==> config.mk <==
export PLATFORM = asap7
export DESIGN_NAME = mul_tree_sched
export DESIGN_NICKNAME = d
export VERILOG_FILES = /design/src/rtl/mul_tree_sched.sv
export SDC_FILE = /design/constraint.sdc
export NUM_CORES = 1
export LEC_CHECK = 0
export BUFFER_PORTS_ARGS = -buffer_cell BUFx2_ASAP7_75t_R
export CAP_MARGIN = 0
export CORE_MARGIN = 2
export CORE_UTILIZATION = 35
export CORNER = WC
export DETAILED_ROUTE_END_ITERATION = 8
export PLACE_DENSITY = 0.59
export REMOVE_ABC_BUFFERS = 1
export SLEW_MARGIN = 40
export SYNTH_ARGS = -nofsm -noshare
export SYNTH_HDL_FRONTEND = slang
export SYNTH_SLANG_ARGS = --single-unit
==> constraint.sdc <==
# times in ps, capacitances in fF
create_clock -name clk -period 1239 [get_ports clk]
set_input_delay 185.85 -clock clk [delete_from_list [all_inputs] [get_ports clk]]
set_output_delay 185.85 -clock clk [all_outputs]
set_load 5 [all_outputs]
==> src/rtl/mul_tree_sched.sv <==
// Round-robin front end that time-shares one external combinational multiplier tree
// among NUM_REQ requesters and returns tagged products through a stallable pipeline.
module mul_tree_sched #(
   parameter  int DATA_LEN    = 8,
   parameter  int NUM_REQ     = 4,
   parameter  int PIPE_STAGES = 2,
   localparam int TAG_W       = $clog2(NUM_REQ),
   localparam int INF_W       = $clog2(PIPE_STAGES + 2)
) (
   input  logic                         clk,
   input  logic                         rst,
   input  logic [NUM_REQ-1:0]           req_valid,
   output logic [NUM_REQ-1:0]           req_ready,
   input  logic [NUM_REQ*DATA_LEN-1:0]  req_op1,
   input  logic [NUM_REQ*DATA_LEN-1:0]  req_op2,
   output logic [DATA_LEN-1:0]          mul_op1,
   output logic [DATA_LEN-1:0]          mul_op2,
   input  logic [2*DATA_LEN-1:0]        mul_prod,
   output logic                         resp_valid,
   input  logic                         resp_ready,
   output logic [TAG_W-1:0]             resp_tag,
   output logic [2*DATA_LEN-1:0]        resp_prod,
   output logic [INF_W-1:0]             inflight
);

   logic                   advance;
   logic                   accept;
   logic                   retire;
   logic                   found;
   logic [NUM_REQ-1:0]     grant;
   logic [TAG_W-1:0]       grant_idx;
   logic [TAG_W-1:0]       cand [NUM_REQ];
   logic [TAG_W-1:0]       ptr;

   logic                   s0_valid;
   logic [TAG_W-1:0]       s0_tag;
   logic [PIPE_STAGES:1]   st_valid;
   logic [TAG_W-1:0]       st_tag  [1:PIPE_STAGES];
   logic [2*DATA_LEN-1:0]  st_prod [1:PIPE_STAGES];

   // A full output stage that is not being taken freezes everything, bubbles included.
   assign advance    = !resp_valid || resp_ready;
   assign req_ready  = grant & {NUM_REQ{advance}};
   assign accept     = found && advance;
   assign retire     = resp_valid && resp_ready;

   assign resp_valid = st_valid[PIPE_STAGES];
   assign resp_tag   = st_tag[PIPE_STAGES];
   assign resp_prod  = st_prod[PIPE_STAGES];

   always_comb begin
      grant     = '0;
      grant_idx = '0;
      found     = 1'b0;
      for (int k = 0; k < NUM_REQ; k++) begin
         if (int'(ptr) + k + 1 >= NUM_REQ)
            cand[k] = TAG_W'(int'(ptr) + k + 1 - NUM_REQ);
         else
            cand[k] = TAG_W'(int'(ptr) + k + 1);
      end
      for (int k = 0; k < NUM_REQ; k++) begin
         if (!found && req_valid[cand[k]]) begin
            found           = 1'b1;
            grant_idx       = cand[k];
            grant[cand[k]]  = 1'b1;
         end
      end
   end

   always_ff @(posedge clk) begin
      if (rst) begin
         ptr      <= TAG_W'(NUM_REQ - 1);
         s0_valid <= 1'b0;
         s0_tag   <= '0;
         mul_op1  <= '0;
         mul_op2  <= '0;
         for (int k = 1; k <= PIPE_STAGES; k++) begin
            st_valid[k] <= 1'b0;
            st_tag[k]   <= '0;
            st_prod[k]  <= '0;
         end
      end else if (advance) begin
         s0_valid <= accept;
         if (accept) begin
            ptr     <= grant_idx;
            s0_tag  <= grant_idx;
            mul_op1 <= req_op1[grant_idx*DATA_LEN +: DATA_LEN];
            mul_op2 <= req_op2[grant_idx*DATA_LEN +: DATA_LEN];
         end
         st_valid[1] <= s0_valid;
         st_tag[1]   <= s0_tag;
         st_prod[1]  <= mul_prod;
         for (int k = 2; k <= PIPE_STAGES; k++) begin
            st_valid[k] <= st_valid[k-1];
            st_tag[k]   <= st_tag[k-1];
            st_prod[k]  <= st_prod[k-1];
         end
      end
   end

   // Bounded by construction: at most one op per stage, so it never exceeds PIPE_STAGES+1.
   always_ff @(posedge clk) begin
      if (rst)
         inflight <= '0;
      else if (accept && !retire)
         inflight <= inflight + INF_W'(1);
      else if (!accept && retire)
         inflight <= inflight - INF_W'(1);
   end

endmodule
==> results of run 1 <==
[critical path, cell delays in order, from the launching register on]
cell and delay, ps:
DFFHQNx1 127, NAND2x2 41, AO21x1 34, AO22x1 33
AND3x1 37, BUFx2 43
[worst paths after layout]
path / from / to / slack, ps
min reg2reg: st_valid[1] / st_valid[2] / 76
min: st_valid[1] / st_valid[2] / 76
max reg2reg: ptr[0] / mul_op2[2] / 732
max: ptr[0] / req_ready[3] / 647
[through the flow]
stage | hold slack, ps | util (%) | area (µm²) | instances
after global placement | 83.5 | 40.9 | 55.6 | 555
final | 75.9 | 43.1 | 58.7 | 578
after CTS | 77.7 | 42.7 | 58.0 | 573
after floorplan | 78.6 | - | 43.6 | 338
after global routing | 79.6 | 43.1 | 58.7 | 578
after detailed placement | 82.9 | 41.1 | 55.9 | 557
[where the power goes]
group	internal, mW	leakage [nW]	switching, mW
Combinational	0.0202	500	0.0200
Sequential	0.0522	172	0.00325
Clock	0.0239	39.0	0.0176
[sequential cells by signal (all words and copies together), names as in the netlist]
signal / cells
s0_tag: 2
inflight: 2
st_prod: 32
mul_op2: 8
ptr: 2
s0_valid: 1
mul_op1: 8
st_tag: 4
st_valid: 2
[cells by family after synthesis]
family | count (synthesis)
DFF | 61
buffers and inverters | 113
xor gates and xnor gates | 1
AOI/OAI and AO/OA | 106
and+or+nand+nor | 124
[cell usage in the layout, fill, tap and decap left out, types with 8 or more instances in the layout]
cell        n
AO222x2     8
BUFx4       9
OA211x2    47
INVx1      45
AO21x1     32
AND2x2     41
BUFx2     129
DFFHQNx1   61
AO221x1     9
NOR2x1     19
NAND2x1    43
[routing by layer]
metal | GRT usage, % | wire length [µm] | vias up
M1 | - | - | 1485
M6 | 0 | 0 | 0
M2 | 12.0 | 460 | 1823
M4 | 5.89 | 221 | 47
M5 | 1.62 | 44 | 0
M7 | 0 | 0 | -
M3 | 8.36 | 418 | 235
[cell type report]
type                       instances  area [µm²]
sequential                        61        17.8
timing repair buffer             138        10.5
clock buffer                      13        1.88
clock inverter                     3       0.248
multi-input combinational        231        23.8
tap                               86        2.51
inverter                          46        2.04
fill                             699        77.3
==> summary.md, run 1 <==
| Metric | Value |
|---|---|
| Status | `finished, final reports clean` |
| Ant diodes | `0` |
| Ys Warns | `1` |
| DIE HEIGHT | `roughly 16 µm` |
| Share of layout cells above drive strength 1 | `a little over half` |
| Post-CTS Setup Repair Bufs | `0` |
| Largest cells by area after synthesis | `DFFHQNx1 36%, OA211x2 11%, BUFx2 9.0%, NAND2x1 7.7%, AND2x2 7.3%` |
| Core ar. | `approximately 140 µm²` |
| Clk root buf | `BUFx4` |
| Setup Skew | `5.37 ps` |
| Adder-cell share of the synthesized area | `0%` |
| Share of the synthesized area in the top cell type | `36.5%` |
| Vias in the first global route | `3263` |
| CP Capture Type | `output port` |
| Final WL | `roughly 1100 µm` |
| Minimum clock period | `592 ps` |
| Count leader, synth | `DFFHQNx1` |
| Power Total | `0.138 mW` |
| Post-synth top cells | `61 x DFFHQNx1, 60 x BUFx2, 47 x OA211x2` |
| Cell taking the most area after synthesis | `DFFHQNx1` |
| Final GP Congestion | `between 0.5 and 0.6` |
| Synthesized area | `around 49 µm²` |
| Drt wl/cell | `~2 µm` |
| Antenna Violating Nets Remaining | `0` |
| Global-route wire length before repair | `approximately 1800 µm` |
| Mapped Cells | `~410` |
| Largest family of logic cells by synthesized area | `compound AO/OA/AOI/OAI gates` |
| Die area | `250 µm²` |
| Final Max Slew Viols | `0` |
| Most used DFF post-synth | `DFFHQNx1` |
| H-Tree Depth | `3` |
| Skew-Pair Late Insertion Delay | `slightly above 90 ps` |
| Worst-margin pin slew | `177 ps` |
| Max-cap violations | `0` |
| Cell Rows | `43` |
| Hold Path Stages | `1` |
| Largest net degree at the start of global routing | `slightly above 50` |
| Period Utilization, post-route | `47.8%` |
| Port bufs | `between 100 and 150` |
| Starting density of the core | `35.9%` |
| Yosys cell types | `28` |
| Gr ovfl total | `0` |
| Fin nets | `around 570` |
| PnR worst setup slack | `647 ps` |
| Pwr per Cell Area | `~2300 mW/mm²` |
| CTS resizes | `0` |
| Leakage | `approximately 710 nW` |
| Compound-cell area share of the yosys netlist | `25.1%` |
| Post-synthesis sequential area ratio | `36.5%` |
| Max IR drop VDD | `0.957 mV` |
| RSZ-0062 raised after global routing | `no` |
| CTS tree | `built` |
| Width of the die | `between 15 and 20 µm` |
| Vias per cell | `~6.2` |
| Clock-pin transition on the worst setup and hold timing paths | `about 31 ps` |
| Final Hold Viols | `0` |
| Syn Area/Cell | `~0.12 µm²` |
| Simple-Gate Fraction of Synth Area | `a little under a quarter` |
| CP max FO | `8` |
| CTS buffer count | `9` |
| DPL Wire Length | `871 µm` |
| Crit path kind | `flop to output port` |
| DRC violations left | `0` |
| Clock buffer depth | `2` |
| FMAX | `around 1.7 GHz` |
| Pre-CTS WS | `between 600 and 700 ps` |
| Fin Setup TNS | `0 ps` |
| I/O Pins | `128` |
| Crit path DAT | `slightly above 400 ps` |
| GRT Total Usage | `roughly 5.6%` |
| Routed vias | `approximately 3600` |
| Seq cells post-synth | `61` |
| Drt first-iter violations | `between 70 and 80` |
| Post-synth ARST share | `0%` |
| XOR/XNOR share of the synthesized area | `0.329%` |
| Slew HR | `between 40% and 50%` |
| R2R depth | `8` |
| Worst min path class | `flop to flop` |
| Req. time, crit path | `~1100 ps` |
| Synth-to-Final Area Change | `20.3%` |
| First drt pass iteration count | `4` |
| Clk sink count | `61` |
| # hold bufs at CTS | `0` |
| Final Setup Violations | `0` |
| Startpoint types | `flop` |
(Power assumes the default switching activity.)
==> run 2, diff against run 1 <==
PLACE_DENSITY = 0.61   (was 0.59)
clock period = 520 ps   (was 1239 ps; I/O delays follow)
==> run 2 against run 1 <==
Net effect:
- critical path depth grew 1
- via count increased by 1.5%
- global-route usage about the same
- clock power rose by 90%
- count of clock-buffer cells in the layout rose by 2
- power grew 120%
- sequential cell count is the same
- register-to-register slack worse by 700 ps
- largest cell class unchanged
- utilization down 0.57 points
- sequential power grew 140%
- combinational power up 140%
- final cell count is 0.35% lower
==> summary.md, run 2 (synthesis gave the netlist of run 1 again) <==
| Metric | Value |
|---|---|
| Worst-margin pin slew | `171 ps (-6.24 ps)` |
| Starting density of the core | `35.9% (unchanged)` |
| Ant diodes | `0 (unchanged)` |
| Largest net degree at the start of global routing | `38 (-25%)` |
| Setup Skew | `5.29 ps (-0.0841 ps)` |
| H-Tree Depth | `3 (unchanged)` |
| Fin nets | `573 (-0.17%)` |
| Most frequent cells in the layout | `134 x BUFx2, 61 x DFFHQNx1, 47 x OA211x2, 45 x INVx1, 43 x NAND2x1` |
| Pwr per Cell Area | `5300 mW/mm² (+130%)` |
| FMAX | `~2.0 GHz` |
| Global-route wire length before repair | `1760 µm (+0.34%)` |
| Largest register by flop count | `st_prod` |
| CTS tree | `built` |
| Cell depth of the worst setup path | `6 (+1)` |
| Largest regs | `st_prod x32, mul_op1 x8, mul_op2 x8` |
| GRT Total Usage | `5.57% (+0.015 points)` |
| Clk sink count | `61 (unchanged)` |
| Final GP Congestion | `0.535 (-0.32%)` |
| Hold Path Stages | `2 (+1)` |
| Final Max Slew Viols | `0 (unchanged)` |
| Leakage | `691 nW (-2.8%)` |
| Crit path DAT | `413 ps (+7 ps)` |
| Sequential cell area | `17.8 µm² (unchanged)` |
| DRC violations left | `0 (unchanged)` |
| # hold bufs at CTS | `0 (unchanged)` |
| CP max FO | `5 (-3)` |
| PnR worst setup slack | `29.0 ps (-618 ps)` |
| Cell Rows | `43 (unchanged)` |
| Post-DP Area | `56.0 µm² (+0.21%)` |
| Area of the multi-input gates | `23.8 µm² (unchanged)` |
| Slew HR | `46.7% (+1.9 points)` |
| Most common cell after layout, fill and taps aside | `BUFx2` |
| Final WL | `1170 µm (+2.0%)` |
| Die area | `250 µm² (unchanged)` |
| Width of the die | `15.8 µm (unchanged)` |
| Pre-CTS WS | `42.4 ps (-609 ps)` |
| Fin util | `42.6% (-0.57 points)` |
| CP cell instances | `BUFx2 -> AO21x1 -> AOI21x1 -> AO21x1 -> AND3x1 -> BUFx2` |
| Skew-Pair Late Insertion Delay | `88 ps (-4 ps)` |
| Critical Path Max Stage Delay | `108 ps (-19 ps)` |
| CP Capture Type | `output port` |
| Final Setup Violations | `0 (unchanged)` |
| Startpoint types | `flop` |
| Vias in the first global route | `3359 (+2.9%)` |
| Fillers | `698 (-0.14%)` |
| CP top delay family | `flip-flops` |
| Synth-to-Final Area Change | `18.7%` |
| Final Hold Viols | `0 (unchanged)` |
| DIE HEIGHT | `15.8 µm (unchanged)` |
| Worst min path class | `primary input to flop` |
| Drt wl/cell | `2.03 µm (+2.4%)` |
| First drt pass iteration count | `4 (unchanged)` |
| Routed vias | `3645 (+1.5%)` |
| Max FFs per register | `32 (unchanged)` |
| Vias per cell | `6.33 (+1.9%)` |
| Status | `finished, final reports clean` |
| Power Total | `0.307 mW (+120%)` |
| Drt first-iter violations | `123 (+71%)` |
| Core ar. | `136 µm² (unchanged)` |
| Max IR drop VDD | `1.59 mV (+66%)` |
| Minimum clock period | `between 400 and 500 ps` |
| CTS resizes | `0 (unchanged)` |
| Req. time, crit path | `442 ps (-611 ps)` |
| Port bufs | `127 (unchanged)` |
| Worst path buffer plus inverter count | `2 (+1)` |
| Max-cap violations | `0 (unchanged)` |
| DPL Wire Length | `894 µm (+2.6%)` |
| Antenna Violating Nets Remaining | `0 (unchanged)` |
| Share of layout cells above drive strength 1 | `53.5% (-0.19 points)` |
| R2R depth | `7 (-1)` |
| I/O Pins | `128 (unchanged)` |
| RSZ-0062 raised after global routing | `no` |
| Post-CTS Setup Repair Bufs | `0 (unchanged)` |
| Clk root buf | `BUFx4` |
| Period Utilization, post-route | `94.4%` |
| Critical-path top delay cell | `DFFHQNx1` |
| Crit path kind | `flop to output port` |
| Gr ovfl total | `0 (unchanged)` |
| Clock buffer depth | `2 (unchanged)` |
| CTS buffer count | `9 (unchanged)` |
| Clock-pin transition on the worst setup and hold timing paths | `31 ps (about the same)` |
| Final Instance Area | `57.9 µm² (-1.3%)` |
[run 2: changes by cell type in the layout (fill, tap and decap cells not counted), sizes merged]
cell,previous run,this run
INV,49,46
BUF,151,152
[run 2: path summary, 6_finish.rpt]
path              slack, ps        start           end
setup / recovery         29       ptr[0]  req_ready[1]
hold / removal           30          rst   inflight[1]
setup reg to reg         35       ptr[1]    mul_op1[6]
hold reg to reg          84  st_valid[1]   st_valid[2]
[run 2: final cells by class]
type / count / area share (%)
Clock buffer: 15 / 2.79
Sequential cell: 61 / 30.7
Inverter: 46 / 3.50
Tap cell: 86 / 4.33
Timing Repair Buffer: 137 / 17.7
Multi-Input combinational cell: 231 / 41.0
[run 2: per-layer routing]
layer  routed length [µm]  vias up  part of all wire [%]  GRT usage (%)
M1                      -     1482                     -              -
M2                    445     1861                    38           11.5
M3                    448      253                    38           8.70
M4                    230       45                    20           5.76
M5                     42        4                   3.6           1.95
M6                      0        0                     0              0
M7                      0        -                     0              0
[run 2: stage by stage]
step / cells / hold slack, ps / setup TNS (ps)
2_1_floorplan: 338 / 69.3 / -304
3_3_place_gp: 559 / 83.0 / 0
5_1_grt: 576 / 27.8 / 0
6_report: 576 / 30.5 / 0
4_1_cts: 574 / 27.8 / 0
3_5_place_dp: 559 / 84.1 / 0
[run 2: power by group]
part,total [mW],switching (mW),leakage [nW],internal (mW)
logic,0.0959,0.0477,493,0.0478
clock network,0.0787,0.0370,26.6,0.0416
registers,0.132,0.00756,172,0.124
total,0.307,0.0923,691,0.214
==> run 3, diff against run 2 <==
RECOVER_POWER = 100   (was not set)
==> run 3 against run 2 <==
Net effect:
- cell area fell by 0.50%
- power down 0.29%
- utilization down 0.21 points
- register-to-register slack got worse by 16 ps
- sequential cell count unchanged
- critical endpoint is now mul_op1[6]
- largest cell class unchanged
==> summary.md, run 3 (synthesis gave the netlist of run 1 again) <==
| Metric | Value |
|---|---|
| Status | `finished, final reports clean` |
| Drt first-iter violations | `123 (unchanged)` |
| Post-CTS Setup Repair Bufs | `0 (unchanged)` |
| FMAX | `2.00 GHz (-1.9%)` |
| I/O Pins | `128 (unchanged)` |
| Req. time, crit path | `602 ps (+160 ps)` |
| Clock-pin transition on the worst setup and hold timing paths | `31 ps (about the same)` |
| Inst Count DP | `559 (unchanged)` |
| Port bufs | `127 (unchanged)` |
| Clk sink count | `61 (unchanged)` |
| Crit path DAT | `582 ps (+169 ps)` |
| Clock buffer depth | `2 (unchanged)` |
| Minimum clock period | `501 ps (+9.50 ps)` |
| Largest regs | `st_prod x32, mul_op1 x8, mul_op2 x8` |
| M4 wire len | `232 µm (+0.87%)` |
| Final Hold Viols | `0 (unchanged)` |
| Starting density of the core | `35.9% (unchanged)` |
| Final Setup Violations | `0 (unchanged)` |
| Gr ovfl total | `0 (unchanged)` |
| Critical Path Max Stage Delay | `122 ps (+14 ps)` |
| Worst flop-to-flop path startpoint | `ptr[1]` |
| Non-Filler Instances | `576 (unchanged)` |
| Synth-to-Final Area Change | `18.1%` |
| Pre-CTS WS | `42.4 ps (unchanged)` |
| CP top delay family | `compound AO/OA/AOI/OAI gates` |
| Most common cell after layout, fill and taps aside | `BUFx2` |
| Critical R2R Capture | `mul_op1[6]` |
| DPL Wire Length | `894 µm (unchanged)` |
| Startpoint types | `flop` |
| Largest net degree at the start of global routing | `38 (unchanged)` |
| Most frequent cells in the layout | `136 x BUFx2, 61 x DFFHQNx1, 47 x OA211x2, 45 x INVx1, 44 x AND2x2` |
| Clk root buf | `BUFx4` |
| Worst path buffer plus inverter count | `2 (unchanged)` |
| H-Tree Depth | `3 (unchanged)` |
| Share of layout cells above drive strength 1 | `53.5% (unchanged)` |
| Vias in the first global route | `3359 (unchanged)` |
| Drt wl/cell | `2.03 µm (+0.17%)` |
| Max-cap violations | `0 (unchanged)` |
| RSZ-0062 raised after global routing | `no` |
| Skew-Pair Late Insertion Delay | `88 ps (about the same)` |
| FF-to-FF setup slack | `19 ps (-16 ps)` |
| Routed vias | `3634 (-0.30%)` |
| Max FFs per register | `32 (unchanged)` |
| CP cell instances | `OA211x2 -> OA21x2 -> BUFx6f -> BUFx3 -> AND2x2 -> AO21x1 -> AO222x2` |
| Fin util | `42.4% (-0.21 points)` |
| Vias per cell | `6.31 (-0.30%)` |
| HP Start | `rst` |
| WL M3 | `448 µm (unchanged)` |
| Worst-margin pin slew | `244 ps (+72.9 ps)` |
| Global-route wire length before repair | `1760 µm (unchanged)` |
| Cell Rows | `43 (unchanged)` |
| Final Instance Area | `57.6 µm² (-0.50%)` |
| Core ar. | `136 µm² (unchanged)` |
| Antenna Violating Nets Remaining | `0 (unchanged)` |
| Final Max Slew Viols | `0 (unchanged)` |
| Final GP Congestion | `0.535 (unchanged)` |
| Crit path kind | `flop to flop` |
| First drt pass iteration count | `4 (unchanged)` |
| Ant diodes | `0 (unchanged)` |
| Pwr per Cell Area | `5310 mW/mm² (+0.22%)` |
| DRC violations left | `0 (unchanged)` |
| M2 wire length | `444 µm (-0.22%)` |
| CP Capture Type | `flop` |
| Setup Skew | `5.24 ps (-0.0497 ps)` |
| CTS tree | `built` |
| Critical-path top delay cell | `DFFHQNx1` |
| Hold EP | `inflight[1]` |
| R2R depth | `7 (unchanged)` |
| Period Utilization, post-route | `96.3% (+1.8 points)` |
| Post-DP Area | `56.0 µm² (unchanged)` |
| Final WL | `1170 µm (+0.17%)` |
| Max IR drop VDD | `1.53 mV (-3.5%)` |
| # hold bufs at CTS | `0 (unchanged)` |
| CTS buffer count | `9 (unchanged)` |
| GRT Total Usage | `5.57% (unchanged)` |
| Largest register by flop count | `st_prod` |
| Die area | `250 µm² (unchanged)` |
| PnR worst setup slack | `19.5 ps (-9.50 ps)` |
| Hold Path Stages | `2 (unchanged)` |
| Slew HR | `23.9% (-23 points)` |
| CTS resizes | `0 (unchanged)` |
| DIE HEIGHT | `15.8 µm (unchanged)` |
| CP max FO | `14 (+9)` |
| Leakage | `682 nW (-1.3%)` |
| Power Total | `0.306 mW (-0.29%)` |
| Width of the die | `15.8 µm (unchanged)` |
| Worst min path class | `primary input to flop` |
| Fin nets | `573 (unchanged)` |
-- run 3: worst max path at each step --
stage / from / to / slack [ps] / depth (start not counted)
3_5_place_dp: req_valid[3] / mul_op2[3] / 42 / 7
5_1_grt: ptr[1] / mul_op1[6] / 10 / 7
2_1_floorplan: st_valid[2] / mul_op1[3] / -32 / 4
4_1_cts: ptr[0] / req_ready[1] / 26 / 6
3_3_place_gp: req_valid[1] / mul_op2[1] / 49 / 7
6_report: ptr[1] / mul_op1[6] / 19 / 7
-- run 3: through the flow --
stage	setup TNS, ps	hold WS, ps
floorplan	-304	69.3
global placement	0	83.0
detailed placement	0	84.1
CTS	0	27.8
global route	0	27.8
finish	0	30.7
-- run 3: worst register-to-register path, stage by stage (launching register included) --
cell      delay (ps)
DFFHQNx1         122
OA211x2           88
OA21x2            55
BUFx6f            42
BUFx3             50
AND2x2            40
AO21x1            32
AO222x2           65
-- run 3: layout make-up --
class / instances / area (µm²)
Clock buffer: 15 / 1.62
Sequential cell: 61 / 17.8
Timing Repair Buffer: 137 / 10.1
Inverter: 46 / 2.03
Multi-Input combinational cell: 231 / 23.6
Fill cell: 704 / 78.4
Tap cell: 86 / 2.51
-- run 3: metal layers --
metal	vias to the layer above	share of wire, %	global-route usage, %
M6	0	0	0
M1	1482	-	-
M7	-	0	0
M4	48	20	5.76
M3	249	38	8.70
M5	2	3.8	1.95
M2	1853	38	11.5
-- run 3: report_power, final --
part / switching [mW] / internal (mW) / leakage, nW
Combinational: 0.0474 / 0.0471 / 483
Sequential: 0.00759 / 0.124 / 172
Clock: 0.0371 / 0.0416 / 26.6
